$ cat src/rtl/up_axi_pkg.sv
// Shared types and constants for the AXI4-Lite to up-bus bridge.
package up_axi_pkg;

    typedef enum logic [2:0] {
        S_IDLE,
        S_WR_REQ,
        S_WR_WAIT,
        S_WR_RESP,
        S_RD_REQ,
        S_RD_WAIT,
        S_RD_RESP
    } state_t;

    localparam logic [1:0]  RESP_OKAY   = 2'b00;
    localparam logic [1:0]  RESP_SLVERR = 2'b10;
    localparam logic [31:0] RD_ERR_DATA = 32'hDEAD_DEAD;
    localparam logic [3:0]  STRB_FULL   = 4'hF;

    function automatic logic is_full_strobe(input logic [3:0] strb);
        return strb == STRB_FULL;
    endfunction

endpackage

$ cat src/rtl/up_axi_tmo.sv
// Up-bus ack watchdog: loadable down-counter with an expiry flag.
// Built only when UP_AXI_TIMEOUT_EN is defined.
module up_axi_tmo #(
    parameter int TIMEOUT = 256
) (
    input  logic clk,
    input  logic rst,
    input  logic load,
    output logic expired
);

    localparam int CW = (TIMEOUT > 2) ? $clog2(TIMEOUT) : 1;
    localparam logic [CW-1:0] LOAD_VAL = CW'(TIMEOUT - 2);

    logic [CW-1:0] cnt;

    // Loaded on the strobe cycle so that it reaches zero on the last
    // cycle in which an ack is still honoured.
    always_ff @(posedge clk) begin
        if (rst) begin
            cnt <= '0;
        end else if (load) begin
            cnt <= LOAD_VAL;
        end else if (cnt != '0) begin
            cnt <= cnt - 1'b1;
        end
    end

    assign expired = (cnt == '0);

endmodule

$ cat src/rtl/up_axi_slave.sv
// AXI4-Lite slave bridging single-word accesses onto the up-bus.
// Optional ack watchdog enabled by defining UP_AXI_TIMEOUT_EN.
module up_axi_slave
    import up_axi_pkg::*;
#(
    parameter int ADDRESS_WIDTH = 12,
    parameter int TIMEOUT       = 256
) (
    input  logic                     up_clk,
    input  logic                     up_rst,
    input  logic                     s_axi_awvalid,
    output logic                     s_axi_awready,
    input  logic [ADDRESS_WIDTH+1:0] s_axi_awaddr,
    input  logic                     s_axi_wvalid,
    output logic                     s_axi_wready,
    input  logic [31:0]              s_axi_wdata,
    input  logic [3:0]               s_axi_wstrb,
    output logic                     s_axi_bvalid,
    input  logic                     s_axi_bready,
    output logic [1:0]               s_axi_bresp,
    input  logic                     s_axi_arvalid,
    output logic                     s_axi_arready,
    input  logic [ADDRESS_WIDTH+1:0] s_axi_araddr,
    output logic                     s_axi_rvalid,
    input  logic                     s_axi_rready,
    output logic [31:0]              s_axi_rdata,
    output logic [1:0]               s_axi_rresp,
    output logic                     up_wreq,
    output logic [ADDRESS_WIDTH-1:0] up_waddr,
    output logic [31:0]              up_wdata,
    input  logic                     up_wack,
    output logic                     up_rreq,
    output logic [ADDRESS_WIDTH-1:0] up_raddr,
    input  logic [31:0]              up_rdata,
    input  logic                     up_rack
);

    state_t state;
    logic   wr_prio;
    logic   wr_elig;
    logic   rd_elig;
    logic   idle_free;
    logic   wr_grant;
    logic   rd_grant;
    logic   tmo_exp;
    logic   addr_lsb_unused;

    assign addr_lsb_unused = ^{s_axi_awaddr[1:0], s_axi_araddr[1:0]};

    assign wr_elig   = s_axi_awvalid && s_axi_wvalid;
    assign rd_elig   = s_axi_arvalid;
    assign idle_free = (state == S_IDLE) && !s_axi_bvalid
                       && !s_axi_rvalid && !up_rst;

    // Round-robin between the channels only when both are presented.
    assign wr_grant = idle_free && wr_elig
                      && (wr_prio || !rd_elig);
    assign rd_grant = idle_free && rd_elig
                      && (!wr_elig || !wr_prio);

    assign s_axi_awready = wr_grant;
    assign s_axi_wready  = wr_grant;
    assign s_axi_arready = rd_grant;

`ifdef UP_AXI_TIMEOUT_EN
    logic tmo_load;

    assign tmo_load = (state == S_WR_REQ) || (state == S_RD_REQ);

    up_axi_tmo #(
        .TIMEOUT (TIMEOUT)
    ) u_tmo (
        .clk     (up_clk),
        .rst     (up_rst),
        .load    (tmo_load),
        .expired (tmo_exp)
    );
`else
    localparam int timeout_unused = TIMEOUT;

    assign tmo_exp = 1'b0;
`endif

    always_ff @(posedge up_clk) begin
        if (up_rst) begin
            state        <= S_IDLE;
            wr_prio      <= 1'b1;
            up_wreq      <= 1'b0;
            up_waddr     <= '0;
            up_wdata     <= '0;
            up_rreq      <= 1'b0;
            up_raddr     <= '0;
            s_axi_bvalid <= 1'b0;
            s_axi_bresp  <= RESP_OKAY;
            s_axi_rvalid <= 1'b0;
            s_axi_rdata  <= '0;
            s_axi_rresp  <= RESP_OKAY;
        end else begin
            up_wreq <= 1'b0;
            up_rreq <= 1'b0;
            unique case (state)
                S_IDLE: begin
                    if (wr_grant) begin
                        wr_prio  <= 1'b0;
                        up_waddr <= s_axi_awaddr[ADDRESS_WIDTH+1:2];
                        up_wdata <= s_axi_wdata;
                        if (is_full_strobe(s_axi_wstrb)) begin
                            up_wreq <= 1'b1;
                            state   <= S_WR_REQ;
                        end else begin
                            s_axi_bvalid <= 1'b1;
                            s_axi_bresp  <= RESP_SLVERR;
                            state        <= S_WR_RESP;
                        end
                    end else if (rd_grant) begin
                        wr_prio  <= 1'b1;
                        up_raddr <= s_axi_araddr[ADDRESS_WIDTH+1:2];
                        up_rreq  <= 1'b1;
                        state    <= S_RD_REQ;
                    end
                end
                S_WR_REQ: begin
                    if (up_wack) begin
                        s_axi_bvalid <= 1'b1;
                        s_axi_bresp  <= RESP_OKAY;
                        state        <= S_WR_RESP;
                    end else begin
                        state <= S_WR_WAIT;
                    end
                end
                S_WR_WAIT: begin
                    if (up_wack) begin
                        s_axi_bvalid <= 1'b1;
                        s_axi_bresp  <= RESP_OKAY;
                        state        <= S_WR_RESP;
                    end else if (tmo_exp) begin
                        s_axi_bvalid <= 1'b1;
                        s_axi_bresp  <= RESP_SLVERR;
                        state        <= S_WR_RESP;
                    end
                end
                S_WR_RESP: begin
                    if (s_axi_bready) begin
                        s_axi_bvalid <= 1'b0;
                        state        <= S_IDLE;
                    end
                end
                S_RD_REQ: begin
                    if (up_rack) begin
                        s_axi_rvalid <= 1'b1;
                        s_axi_rdata  <= up_rdata;
                        s_axi_rresp  <= RESP_OKAY;
                        state        <= S_RD_RESP;
                    end else begin
                        state <= S_RD_WAIT;
                    end
                end
                S_RD_WAIT: begin
                    if (up_rack) begin
                        s_axi_rvalid <= 1'b1;
                        s_axi_rdata  <= up_rdata;
                        s_axi_rresp  <= RESP_OKAY;
                        state        <= S_RD_RESP;
                    end else if (tmo_exp) begin
                        s_axi_rvalid <= 1'b1;
                        s_axi_rdata  <= RD_ERR_DATA;
                        s_axi_rresp  <= RESP_SLVERR;
                        state        <= S_RD_RESP;
                    end
                end
                S_RD_RESP: begin
                    if (s_axi_rready) begin
                        s_axi_rvalid <= 1'b0;
                        state        <= S_IDLE;
                    end
                end
                default: begin
                    state <= S_IDLE;
                end
            endcase
        end
    end

endmodule

$ cat config.mk
export PLATFORM = ihp-sg13g2
export DESIGN_NAME = up_axi_slave
export DESIGN_NICKNAME = d
export VERILOG_FILES = /design/src/rtl/up_axi_pkg.sv /design/src/rtl/up_axi_tmo.sv /design/src/rtl/up_axi_slave.sv
export SDC_FILE = /design/constraint.sdc
export NUM_CORES = 1
export LEC_CHECK = 0
export BUFFER_PORTS_ARGS = -buffer_cell sg13g2_buf_2
export CORE_MARGIN = 25
export CORE_UTILIZATION = 30
export CTS_CLUSTER_DIAMETER = 200
export DETAILED_ROUTE_END_ITERATION = 7
export HOLD_SLACK_MARGIN = 0.12
export SLEW_MARGIN = 20
export SYNTH_ARGS = -nofsm -noshare
export SYNTH_HDL_FRONTEND = slang
export SYNTH_SLANG_ARGS = --single-unit
$ cat constraint.sdc
create_clock -name up_clk -period 1.2 [get_ports up_clk]
set_input_delay 0.12 -clock up_clk [delete_from_list [all_inputs] [get_ports up_clk]]
set_output_delay 0.12 -clock up_clk [all_outputs]
set_load 0.05 [all_outputs]
======== Yosys cells after proc, flatten, opt, wreduce, memory -nomap -nowiden ========
Index checks and enable logic that the tools add are counted.
word-level totals
  bits in registers ....................... 100
  bits in latches ......................... 0
  memory bits (writable) .................. 0
  bits in read-only memories .............. 0
  input bits .............................. 105
  output and inout bits ................... 99
  memories kept ........................... 0
operators by class
  add/subtract/negate cells ............... 0
  multipliers ............................. 0
  divide/modulo/power cells ............... 0
  $lt $le $gt $ge ......................... 0
  eq/ne operators ......................... 16
  shifts and indexed selects .............. 0
  mux-type cells .......................... 30
  bitwise logic cells ..................... 2
  reduce and logical (&&, ||, !) cells .... 34
operators by type and width
  cell                                                                    number
  32-bit 2-to-1 mux                                                       2
  3-bit case mux with 7 select lines                                      1
  3-bit 2-to-1 mux                                                        6
  2-bit 2-to-1 mux                                                        7
  2-bit != test (second input constant)                                   6
  1-bit 2-to-1 mux                                                        11
  5-bit AND reduction                                                     2
  3-bit equality test (second input constant)                             3
  1-bit logical AND                                                       8
  3-bit by 2-bit equality test with 1-bit output (second input constant)  2
  1-bit logical NOT                                                       6
  2-bit AND reduction                                                     3
  3-bit AND reduction                                                     2
  3-bit nonzero test                                                      2
  3-bit OR reduction                                                      2
  4-bit equality test (second input constant)                             1
  2-bit by 1-bit != test with 1-bit output (second input constant)        2
  2-bit case mux with 2 select lines                                      1
  4-bit AND reduction                                                     1
  2-bit nonzero test                                                      2
  4-bit nonzero test                                                      1
  2-bit OR reduction                                                      2
  3-bit by 1-bit equality test with 1-bit output (second input constant)  1
  3-bit logical NOT                                                       1
  5 further kinds                                                         7

======== Longest topological paths before layout ========
Gate-level depths: netlist (run 1).
  depth in word-level cells ............... 9
  gate-level depth with buffers ........... 8

======== Worst setup path before layout (run 1) ========
No wires, ideal clock.
  path type ............................... register to output
  start point ............................. register s_axi_rvalid
  end point ............................... output port s_axi_wready
  arrival time ............................ 1069 ps
  path slack .............................. 11 ps
  cell stages (with the launch flop) ...... 6
  path buffers ............................ 2
  cells stage by stage .................... dfrbpq_1 > nor3_1 > nand4_1 > inv_2 > buf_2 > buf_1
on the way
  word-level cells in the longest chain between the ends .. 5
ends and longest elaborated chain
  element                         RTL line             RTL
  start, declared                 up_axi_slave.sv:24   output logic s_axi_rvalid,
  start signal, assigned          up_axi_slave.sv:95   s_axi_rvalid <= 1'b0;
  start signal, assigned          up_axi_slave.sv:150  s_axi_rvalid <= 1'b1;
  start signal, assigned          up_axi_slave.sv:160  s_axi_rvalid <= 1'b1;
  1-bit logical NOT               up_axi_slave.sv:53   && !s_axi_rvalid && !up_rst;
  1-bit logical AND (2 in a row)  up_axi_slave.sv:53
  1-bit logical AND               up_axi_slave.sv:56   assign wr_grant = idle_free && wr_elig
  1-bit logical AND               up_axi_slave.sv:57   && (wr_prio || !rd_elig);
  end, declared                   up_axi_slave.sv:15   output logic s_axi_wready,
Every way passes these cells.

======== Final worst setup path (run 1) ========
  start point ............................. register state[1]
  end point ............................... register state[2]
on the way
  word-level cells in the longest chain between the ends .. 8
  elaborated cells on any way between the ends .. 22
  those cells by class .................... eq/ne (11); mux (2); reduce/logical (9)
ends and longest elaborated chain
  element                                                                    RTL line                                 RTL
  start, declared                                                            up_axi_slave.sv:38                       state_t state;
  start signal, assigned                                                     up_axi_slave.sv:86                       state <= S_IDLE;
  start signal, assigned                                                     up_axi_slave.sv:109                      state <= S_WR_REQ;
  start signal, assigned                                                     up_axi_slave.sv:113                      state <= S_WR_RESP;
  3-bit logical NOT                                                          up_axi_slave.sv:52, up_axi_slave.sv:101
  1-bit logical AND                                                          up_axi_slave.sv:52                       assign idle_free = (state == S_IDLE) && !s_axi_bvalid
  1-bit logical AND (2 in a row)                                             up_axi_slave.sv:53
  1-bit logical AND, on equally long branches                                up_axi_slave.sv:56, up_axi_slave.sv:58
  1-bit logical AND, on equally long branches                                up_axi_slave.sv:57, up_axi_slave.sv:59
  3-bit 2-to-1 mux or 3-bit != test (tied branches)                          n/a
  3-bit case mux with 7 select lines or 5-bit AND reduction (tied branches)  n/a
Parallel ways exist; a longest one is shown, timed or not.
A chain may end at the register's enable or synchronous reset.

==> results of run 1 <==
final timing paths:
check          startpoint           end  slack, ns  cells past startpoint
min reg2reg  up_wdata[19]  up_wdata[19]       0.29                      2
max reg2reg      state[1]      state[2]      -0.04                      8
max              state[1]      state[2]      -0.04                      8
min                up_rst  up_wdata[16]       0.14                      3
state kept, by name (all words and copies together) (netlist names):
name and count:
s_axi_bresp 1, s_axi_bvalid 1, s_axi_rdata 32, s_axi_rvalid 1, state 3, up_raddr 12
up_rreq 1, up_waddr 12, up_wdata 32, up_wreq 1, wr_prio 1
worst min-delay path: stages:
cell	delay, ns
sg13g2_buf_2	0.08
sg13g2_buf_1	0.14
sg13g2_a21oi_1	0.06
layer usage:
layer,part of all wire (%),global-route usage [%],vias up,wire (um)
Metal1,-,-,2390,-
Metal2,55,17.5,1997,12700
Metal3,43,10.5,74,10100
Metal4,1.9,0,0,442
Metal5,0,0,-,0
final cells by class:
cell class / count / area share [%]
sequential: 97 / 35.3
timing repair buffer: 378 / 32.8
multi-input combinational: 309 / 20.0
clock buffer: 17 / 5.55
tie: 100 / 5.38
clock inverter: 15 / 0.605
inverter: 8 / 0.443
power by group through the flow:
stage / Combinational, W / Clock [W] / Sequential, W
final: 0.00260 / 0.00305 / 0.00499
after global routing: 0.00279 / 0.00328 / 0.00502
after CTS: 0.00251 / 0.00314 / 0.00499
after detailed placement: 0.00207 / 0 / 0.00501
after global placement: 0.00207 / 0 / 0.00500
after floorplan: 0.000808 / 0 / 0.00550
synth_stat cells, types with 2 or more instances:
master           instances
sg13g2_nor2b_1          17
sg13g2_dfrbpq_1         97
sg13g2_buf_2            13
sg13g2_nand2_1         157
sg13g2_nand3_1           3
sg13g2_mux2_1           12
sg13g2_nor2_1            6
sg13g2_inv_1             7
sg13g2_a21oi_1          85
sg13g2_nand2b_1          3
sg13g2_a221oi_1          4
sg13g2_nand4_1           2
sg13g2_o21ai_1           7
sg13g2_buf_8             4
sg13g2_nor3_1            3
sg13g2_buf_1            18
sg13g2_and2_1            3
timing repair:
| item | 4_1_cts | 5_1_grt |
|---|---|---|
| gates cloned | 0 | 0 |
| hold buffers | 94 | 0 |
| hold endpoints to repair | 93 | 0 |
| resized for setup | 30 | 16 |
| endpoints found under the setup margin | 3 | 79 |
| pin swaps | 7 | 10 |
| setup buffers | 24 | 9 |
stage by stage:
stage	util, %	TNS, ns	cells	instance area (um2)
floorplan	-	0	550	8540
global placement	41.7	0	772	10700
detailed placement	41.7	0	772	10700
CTS	52.5	-0.103	921	13400
global route	52.9	-2.80	924	13500
finish	52.9	-0.206	924	13500
kinds of logic after synthesis:
group                  after synthesis  synth area share, %
AO/OA/AOI/OAI                       97                 11.5
flip-flops                          97                 60.7
other                                2                0.185
buffers and inverters               44                 5.15
AND/OR/NAND/NOR                    200                 19.6
multiplexers                        12                 2.78
==> metrics, run 1 <==
status=finished with violations; violations in the final reports=fanout limit, setup timing; worst min-delay path class=input port to flop; latest clock arrival within the worst-skew pair=0.30 ns; number of iterations in the first detailed-routing pass=5; Largest stage delay, worst path=0.19 ns; Root Driver=sg13g2_buf_8; mean cell area of the mapped netlist=17.3 um2; count of buffering cells on the critical path with inverters included=3; final-report hold violation count=0; DRT Wirelength=23200 um; DRC violation count after routing=0; register share of total power=46.9%; net switching fraction of the power=24.1%; Max Freq=808 MHz; fraction of power consumed by the clock network=28.7%; vias in the first global route=4521; ordered cell list for the critical path=buf_8 -> buf_1 -> buf_2 -> nor2b_1 -> a22oi_1 -> and3_2 -> nand3_1 -> a221oi_1; max capacitance violation total=0; overall power consumption=0.0106 W; commonest cells after routing, fill and taps aside=sg13g2_buf_2, sg13g2_nand2_1, sg13g2_tiehi, sg13g2_dlygate4sd3_1, sg13g2_dfrbpq_1; vias per inst=4.83; share of post-route cells with drive strength above 1=28.9%; vias=4461; synthesized instance count=452; sort of element at the end of the critical path=flop; transition at the pin with the smallest max-transition slack=0.185 ns; dpl hpwl=16800 um; pre-CTS worst setup slack=0.0325 ns; residual antenna-violating net count after detailed routing=0; count of antenna diodes in the layout=0; cell type of the slowest stage on the worst timing path=sg13g2_dfrbpq_2; maximum number of pins on one net before global-route repair=17; sequential cell area fraction in the yosys report=60.7%; leading cell types by total area after synthesis=sg13g2_dfrbpq_1, sg13g2_nand2_1, sg13g2_a21oi_1; flip-flop and latch area=0.00476 mm2; launching element type of the critical path=flop; number of buffers created by CTS=17; Clock Skew=0.00287 ns; clock tree from TritonCTS=built; Req. time, crit path=1.36 ns; most common library cell in the layout ignoring fill and taps=sg13g2_buf_2; total I/O pin count=204; Overflow after GRT=0; GR Util All Layers=6.82%; worst slew margin relative to its limit=92.6%; worst endpoint data arrival time=1.40 ns; clock sink count=97; startpoint-to-endpoint class of the critical path=flop to flop; number of nets in the layout=1016; Starting Density=30.7%; overall die width=212 um; minimum hold slack=0.139 ns; setup ws final=-0.0377 ns; Yosys top cell area share=60.7%; clock-pin slew reported for the worst setup and hold paths after clock tree synthesis=0.03 ns; final-report setup violation count=15; number of H-tree levels=4; Logic pwr share=24.4%; area added between synthesis and finish=72.5%; Wirelength per Cell=25.1 um; Core Footprint=0.0255 mm2; total power divided by cell area=789 mW/mm2; number of distinct library cell variants in the gate-level netlist after synthesis=28; initial antenna violation count=0; # Taps=0; Cell Area, Synth=0.00783 mm2; number of warnings printed during yosys synthesis=1; unrepaired setup endpoints after global routing=yes; largest area contributor in the synthesized netlist=sg13g2_dfrbpq_1; iteration-0 DRC count of the detailed router=208; leakage power total=869 nW; total number of placement rows=42; fill count=1394; global-route wire length before repair=33700 um; peak fanout along the critical path=7; maximum count of clock buffers along a single path=2; final critical-path share of the clock period=103%; Multi-input gate area=0.00270 mm2; peak supply drop=24200 uV; DIE HEIGHT=212 um; cell family contributing the most delay on the critical path=simple AND/OR/NAND/NOR gates; flip-flop and latch count after synthesis=97; area of the die=0.0447 mm2; primary flip-flop cell chosen by synthesis mapping=sg13g2_dfrbpq_1; RePlAce Congestion=0.582; net switching power=0.00257 W; internal cell power=0.00808 W; max-fanout violation count=1; final critical delay including setup and external delays=1.24 ns; count of pins over their slew limit=0; number of I/O port buffers=196
No activity file was read; power rests on OpenSTA's default activity.
==> run 2, diff against run 1 <==
Clock period 1.2 ns to 1.3 ns, I/O delays scaled along.
==> metrics, run 2 (synthesis results as in run 1) <==
status=finished with violations; violations in the final reports=fanout limit; Design Area, Final=0.0132 mm2; setup ws final=0.0667 ns; worst-case reg-to-reg path depth=9; leakage power total=878 nW; initial antenna violation count=0; GR Util All Layers=6.75%; unrepaired setup endpoints after global routing=yes; DIE HEIGHT=212 um; overall die width=212 um; sort of element at the end of the critical path=output pin; Overflow after GRT=0; maximum count of clock buffers along a single path=2; final-report setup violation count=0; count of pins over their slew limit=0; final non-filler cell total=907; final critical delay including setup and external delays=1.23 ns; worst slew margin relative to its limit=91.8%; total power divided by cell area=724 mW/mm2; total number of placement rows=42; pre-CTS worst setup slack=0.0177 ns; clock-pin slew reported for the worst setup and hold paths after clock tree synthesis=0.03 ns; placement-stage cell area=0.0105 mm2; Regs by FF count=s_axi_rdata (32), up_wdata (32); overall power consumption=0.00956 W; global-route wire length before repair=33500 um; share of post-route cells with drive strength above 1=27.7%; max-fanout violation count=1; clock tree from TritonCTS=built; Starting Density=30.7%; Max Freq=811 MHz; vias=4360; total I/O pin count=204; RePlAce Congestion=0.569; startpoint-to-endpoint class of the critical path=flop to output pin; Clock Skew=0.00649 ns; final critical-path share of the clock period=94.9%; area added between synthesis and finish=68.6%; dpl hpwl=16700 um; reg2reg start=state[1]; Core Footprint=0.0255 mm2; worst endpoint data arrival time=1.10 ns; number of I/O port buffers=196; transition at the pin with the smallest max-transition slack=0.206 ns; clock sink count=97; Wirelength per Cell=25.3 um; max capacitance violation total=0; slack of the worst reg-to-reg path=0.09 ns; iteration-0 DRC count of the detailed router=216; end point of the critical path=s_axi_arready; number of buffers created by CTS=17; number of nets in the layout=999; commonest cells after routing, fill and taps aside=sg13g2_buf_2, sg13g2_nand2_1, sg13g2_tiehi, sg13g2_dfrbpq_1, sg13g2_dlygate4sd3_1; worst r2r dst=up_wdata[10]; count of antenna diodes in the layout=0; number of H-tree levels=4; peak fanout along the critical path=6; residual antenna-violating net count after detailed routing=0; DRT Wirelength=23000 um; latest clock arrival within the worst-skew pair=0.30 ns; minimum hold slack=0.145 ns; Root Driver=sg13g2_buf_8; Req. time, crit path=1.17 ns; area of the die=0.0447 mm2; maximum number of pins on one net before global-route repair=17; worst min-delay path class=input port to flop; placed insts=768; # Taps=0; CP Launch Point=s_axi_bvalid; DRC violation count after routing=0; number of iterations in the first detailed-routing pass=4; vias per inst=4.81; vias in the first global route=4588; peak supply drop=10900 uV; most common library cell in the layout ignoring fill and taps=sg13g2_buf_2; final-report hold violation count=0; launching element type of the critical path=flop
## run 2: repair_timing
item / in CTS / in global routing
pin swaps: 4 / 5
setup endpoints to repair: 3 / 54
hold buffers: 92 / 0
gates resized for setup: 8 / 35
setup buffers: 9 / 6
hold endpoints to repair: 91 / 0
## run 2: critical path, cell delays in order, from the launching register on
cell	delay [ns]
sg13g2_dfrbpq_1	0.17
sg13g2_buf_2	0.08
sg13g2_or3_1	0.17
sg13g2_nor2_2	0.07
sg13g2_nand3_1	0.08
sg13g2_buf_4	0.11
sg13g2_inv_4	0.03
sg13g2_buf_8	0.08
## run 2: cell type report
type                            count  area, um2
Tie cell                          100        726
Fill cell                        1434      12300
Clock buffer                       17        749
Sequential cell                    97       4750
Clock inverter                     15       81.6
Multi-Input combinational cell    309       2680
Timing Repair Buffer              361       4150
Inverter                            8       52.6
## run 2: through the flow
step           util [%]  setup TNS (ns)
3_5_place_dp       41.1               0
2_1_floorplan         -               0
3_3_place_gp       41.1               0
4_1_cts            50.7               0
5_1_grt            51.7         -0.0966
6_report           51.7               0
## run 2: worst min path at each step
stage	start	end	slack [ns]	depth (start not counted)
after global routing	up_rack	state[0]	0.14	4
after floorplan	up_rdata[0]	s_axi_rdata[0]	0.24	2
final	up_rack	state[0]	0.14	4
after CTS	up_rack	state[0]	0.13	4
after detailed placement	s_axi_rdata[17]	s_axi_rdata[17]	0.29	2
after global placement	up_wdata[8]	up_wdata[8]	0.29	2
## run 2: where the power goes
part / switching, W / internal, W
registers: 0.0000984 / 0.00449
logic: 0.00125 / 0.000911
clock network: 0.000935 / 0.00188
## run 2: routing by layer
metal,GRT usage [%],vias to the layer above,wire length (um)
Metal3,10.3,69,9730
Metal1,-,2353,-
Metal5,0,-,0
Metal2,17.4,1938,12500
Metal4,0.0293,0,673
==> run 3, diff against run 2 <==
Settings changed: MAX_ROUTING_LAYER set to Metal4.
==> metrics, run 3 (synthesis results as in run 1) <==
vias per inst=4.80; count of pins over their slew limit=0; vias in the first global route=4605; placed insts=768; area of the die=0.0447 mm2; startpoint-to-endpoint class of the critical path=flop to output pin; slack of the worst reg-to-reg path=0.09 ns; GR Util All Layers=9.36%; number of H-tree levels=4; worst slew margin relative to its limit=91.7%; number of buffers created by CTS=17; Critical Path Stages=5; Root Driver=sg13g2_buf_8; violations in the final reports=fanout limit; initial antenna violation count=0; worst-case reg-to-reg path depth=9; Clock Skew=0.00745 ns; vias=4350; total length of routed Metal4 wires=422 um; worst endpoint data arrival time=1.10 ns; transition at the pin with the smallest max-transition slack=0.208 ns; Wirelength per Cell=25.3 um; residual antenna-violating net count after detailed routing=0; end point of the critical path=s_axi_wready; final non-filler cell total=907; Req. time, crit path=1.17 ns; number of I/O port buffers=196; minimum hold slack=0.144 ns; count of antenna diodes in the layout=0; final critical-path share of the clock period=94.7%; total power divided by cell area=724 mW/mm2; Overflow after GRT=0; leakage power total=878 nW; Max Freq=813 MHz; clock sink count=97; final critical delay including setup and external delays=1.23 ns; peak fanout along the critical path=3; share of the core filled with cells=51.7%; unrepaired setup endpoints after global routing=yes; overall die width=212 um; fill count=1432; reg2reg start=state[1]; global-route wire length before repair=33600 um; status=finished with violations; DRC violation count after routing=0; CP Launch Point=state[1]; latest clock arrival within the worst-skew pair=0.30 ns; ordered cell list for the critical path=nor3_2 -> nand4_1 -> inv_2 -> buf_8 -> buf_16; pre-CTS worst setup slack=0.0177 ns; final-report setup violation count=0; area added between synthesis and finish=68.6%; dpl hpwl=16700 um; cell family contributing the most delay on the critical path=simple AND/OR/NAND/NOR gates; total number of placement rows=42; RePlAce Congestion=0.711; maximum count of clock buffers along a single path=2; DIE HEIGHT=212 um; peak supply drop=11000 uV; final-report hold violation count=0; clock tree from TritonCTS=built; flip-flop and latch area=0.00475 mm2; sort of element at the end of the critical path=output pin; setup ws final=0.0694 ns; total I/O pin count=204; launching element type of the critical path=flop; maximum number of pins on one net before global-route repair=17; routed length on Metal2=12800 um; Largest stage delay, worst path=0.20 ns; max capacitance violation total=0; DRT Wirelength=22900 um; # Taps=0; most common library cell in the layout ignoring fill and taps=sg13g2_buf_2; worst min-delay path class=input port to flop; cell type of the slowest stage on the worst timing path=sg13g2_nand4_1; worst r2r dst=up_waddr[8]; number of iterations in the first detailed-routing pass=4; commonest cells after routing, fill and taps aside=sg13g2_buf_2, sg13g2_nand2_1, sg13g2_tiehi, sg13g2_dfrbpq_1, sg13g2_dlygate4sd3_1; share of post-route cells with drive strength above 1=27.6%; number of nets in the layout=999; Multi-input gate area=0.00268 mm2; Metal3 wire length=9710 um; clock-pin slew reported for the worst setup and hold paths after clock tree synthesis=0.03 ns; max-fanout violation count=1; Starting Density=30.7%; iteration-0 DRC count of the detailed router=172; Core Footprint=0.0255 mm2; Regs by FF count=s_axi_rdata (32), up_wdata (32); TNS Setup=0 ns; count of buffering cells on the critical path with inverters included=3
==> run 3: cell types whose count changed in the layout (fill, tap and decap cells not counted) <==
cell	before	now
sg13g2_buf_1	47	48
sg13g2_buf_2	202	201
==> run 3: per-layer routing <==
metal / track usage [%] / share of wire [%]
Metal3: 10.3 / 42
Metal5: - / 0
Metal2: 17.6 / 56
Metal4: 0.0293 / 1.8
==> run 3: cell type report <==
cell class / count / area share (%)
clock buffers: 17 / 5.68
clock inverters: 15 / 0.619
inverters: 8 / 0.399
multi-input cells: 309 / 20.3
flip-flops and latches: 97 / 36.0
tie cells: 100 / 5.50
repair buffers: 361 / 31.5
==> run 3: where the power goes <==
group / total, W / switching, W / internal [W]
registers: 0.00459 / 0.0000984 / 0.00449
clock network: 0.00281 / 0.000936 / 0.00188
logic: 0.00216 / 0.00125 / 0.000910
==> run 3: what timing repair did <==
item	in CTS	in global routing
endpoints found under the setup margin	3	54
hold buffers	92	0
pin swaps	4	5
setup buffers	9	6
resized for setup	8	34
endpoints found under the hold margin	91	0
==> run 3: worst min-delay path by stage <==
| stage | slack, ns | start | depth (start not counted) | end |
|---|---|---|---|---|
| global placement | 0.29 | up_wdata[8] | 2 | up_wdata[8] |
| finish | 0.14 | up_rack | 4 | state[0] |
| floorplan | 0.24 | up_rdata[0] | 2 | s_axi_rdata[0] |
| detailed placement | 0.29 | s_axi_rdata[17] | 2 | s_axi_rdata[17] |
| CTS | 0.13 | up_rack | 4 | state[0] |
| global route | 0.14 | up_rack | 4 | state[0] |
==> run 3: through the flow <==
step,total power [W],area (um2)
detailed placement,0.00644,10500
global placement,0.00643,10500
floorplan,0.00583,8540
global route,0.00995,13200
finish,0.00956,13200
CTS,0.00953,12900
==> run 3: worst min-delay path, stage by stage <==
cell and delay [ns]:
sg13g2_buf_2 0.06, sg13g2_nor2_1 0.03, sg13g2_a22oi_1 0.10, sg13g2_a21oi_1 0.08
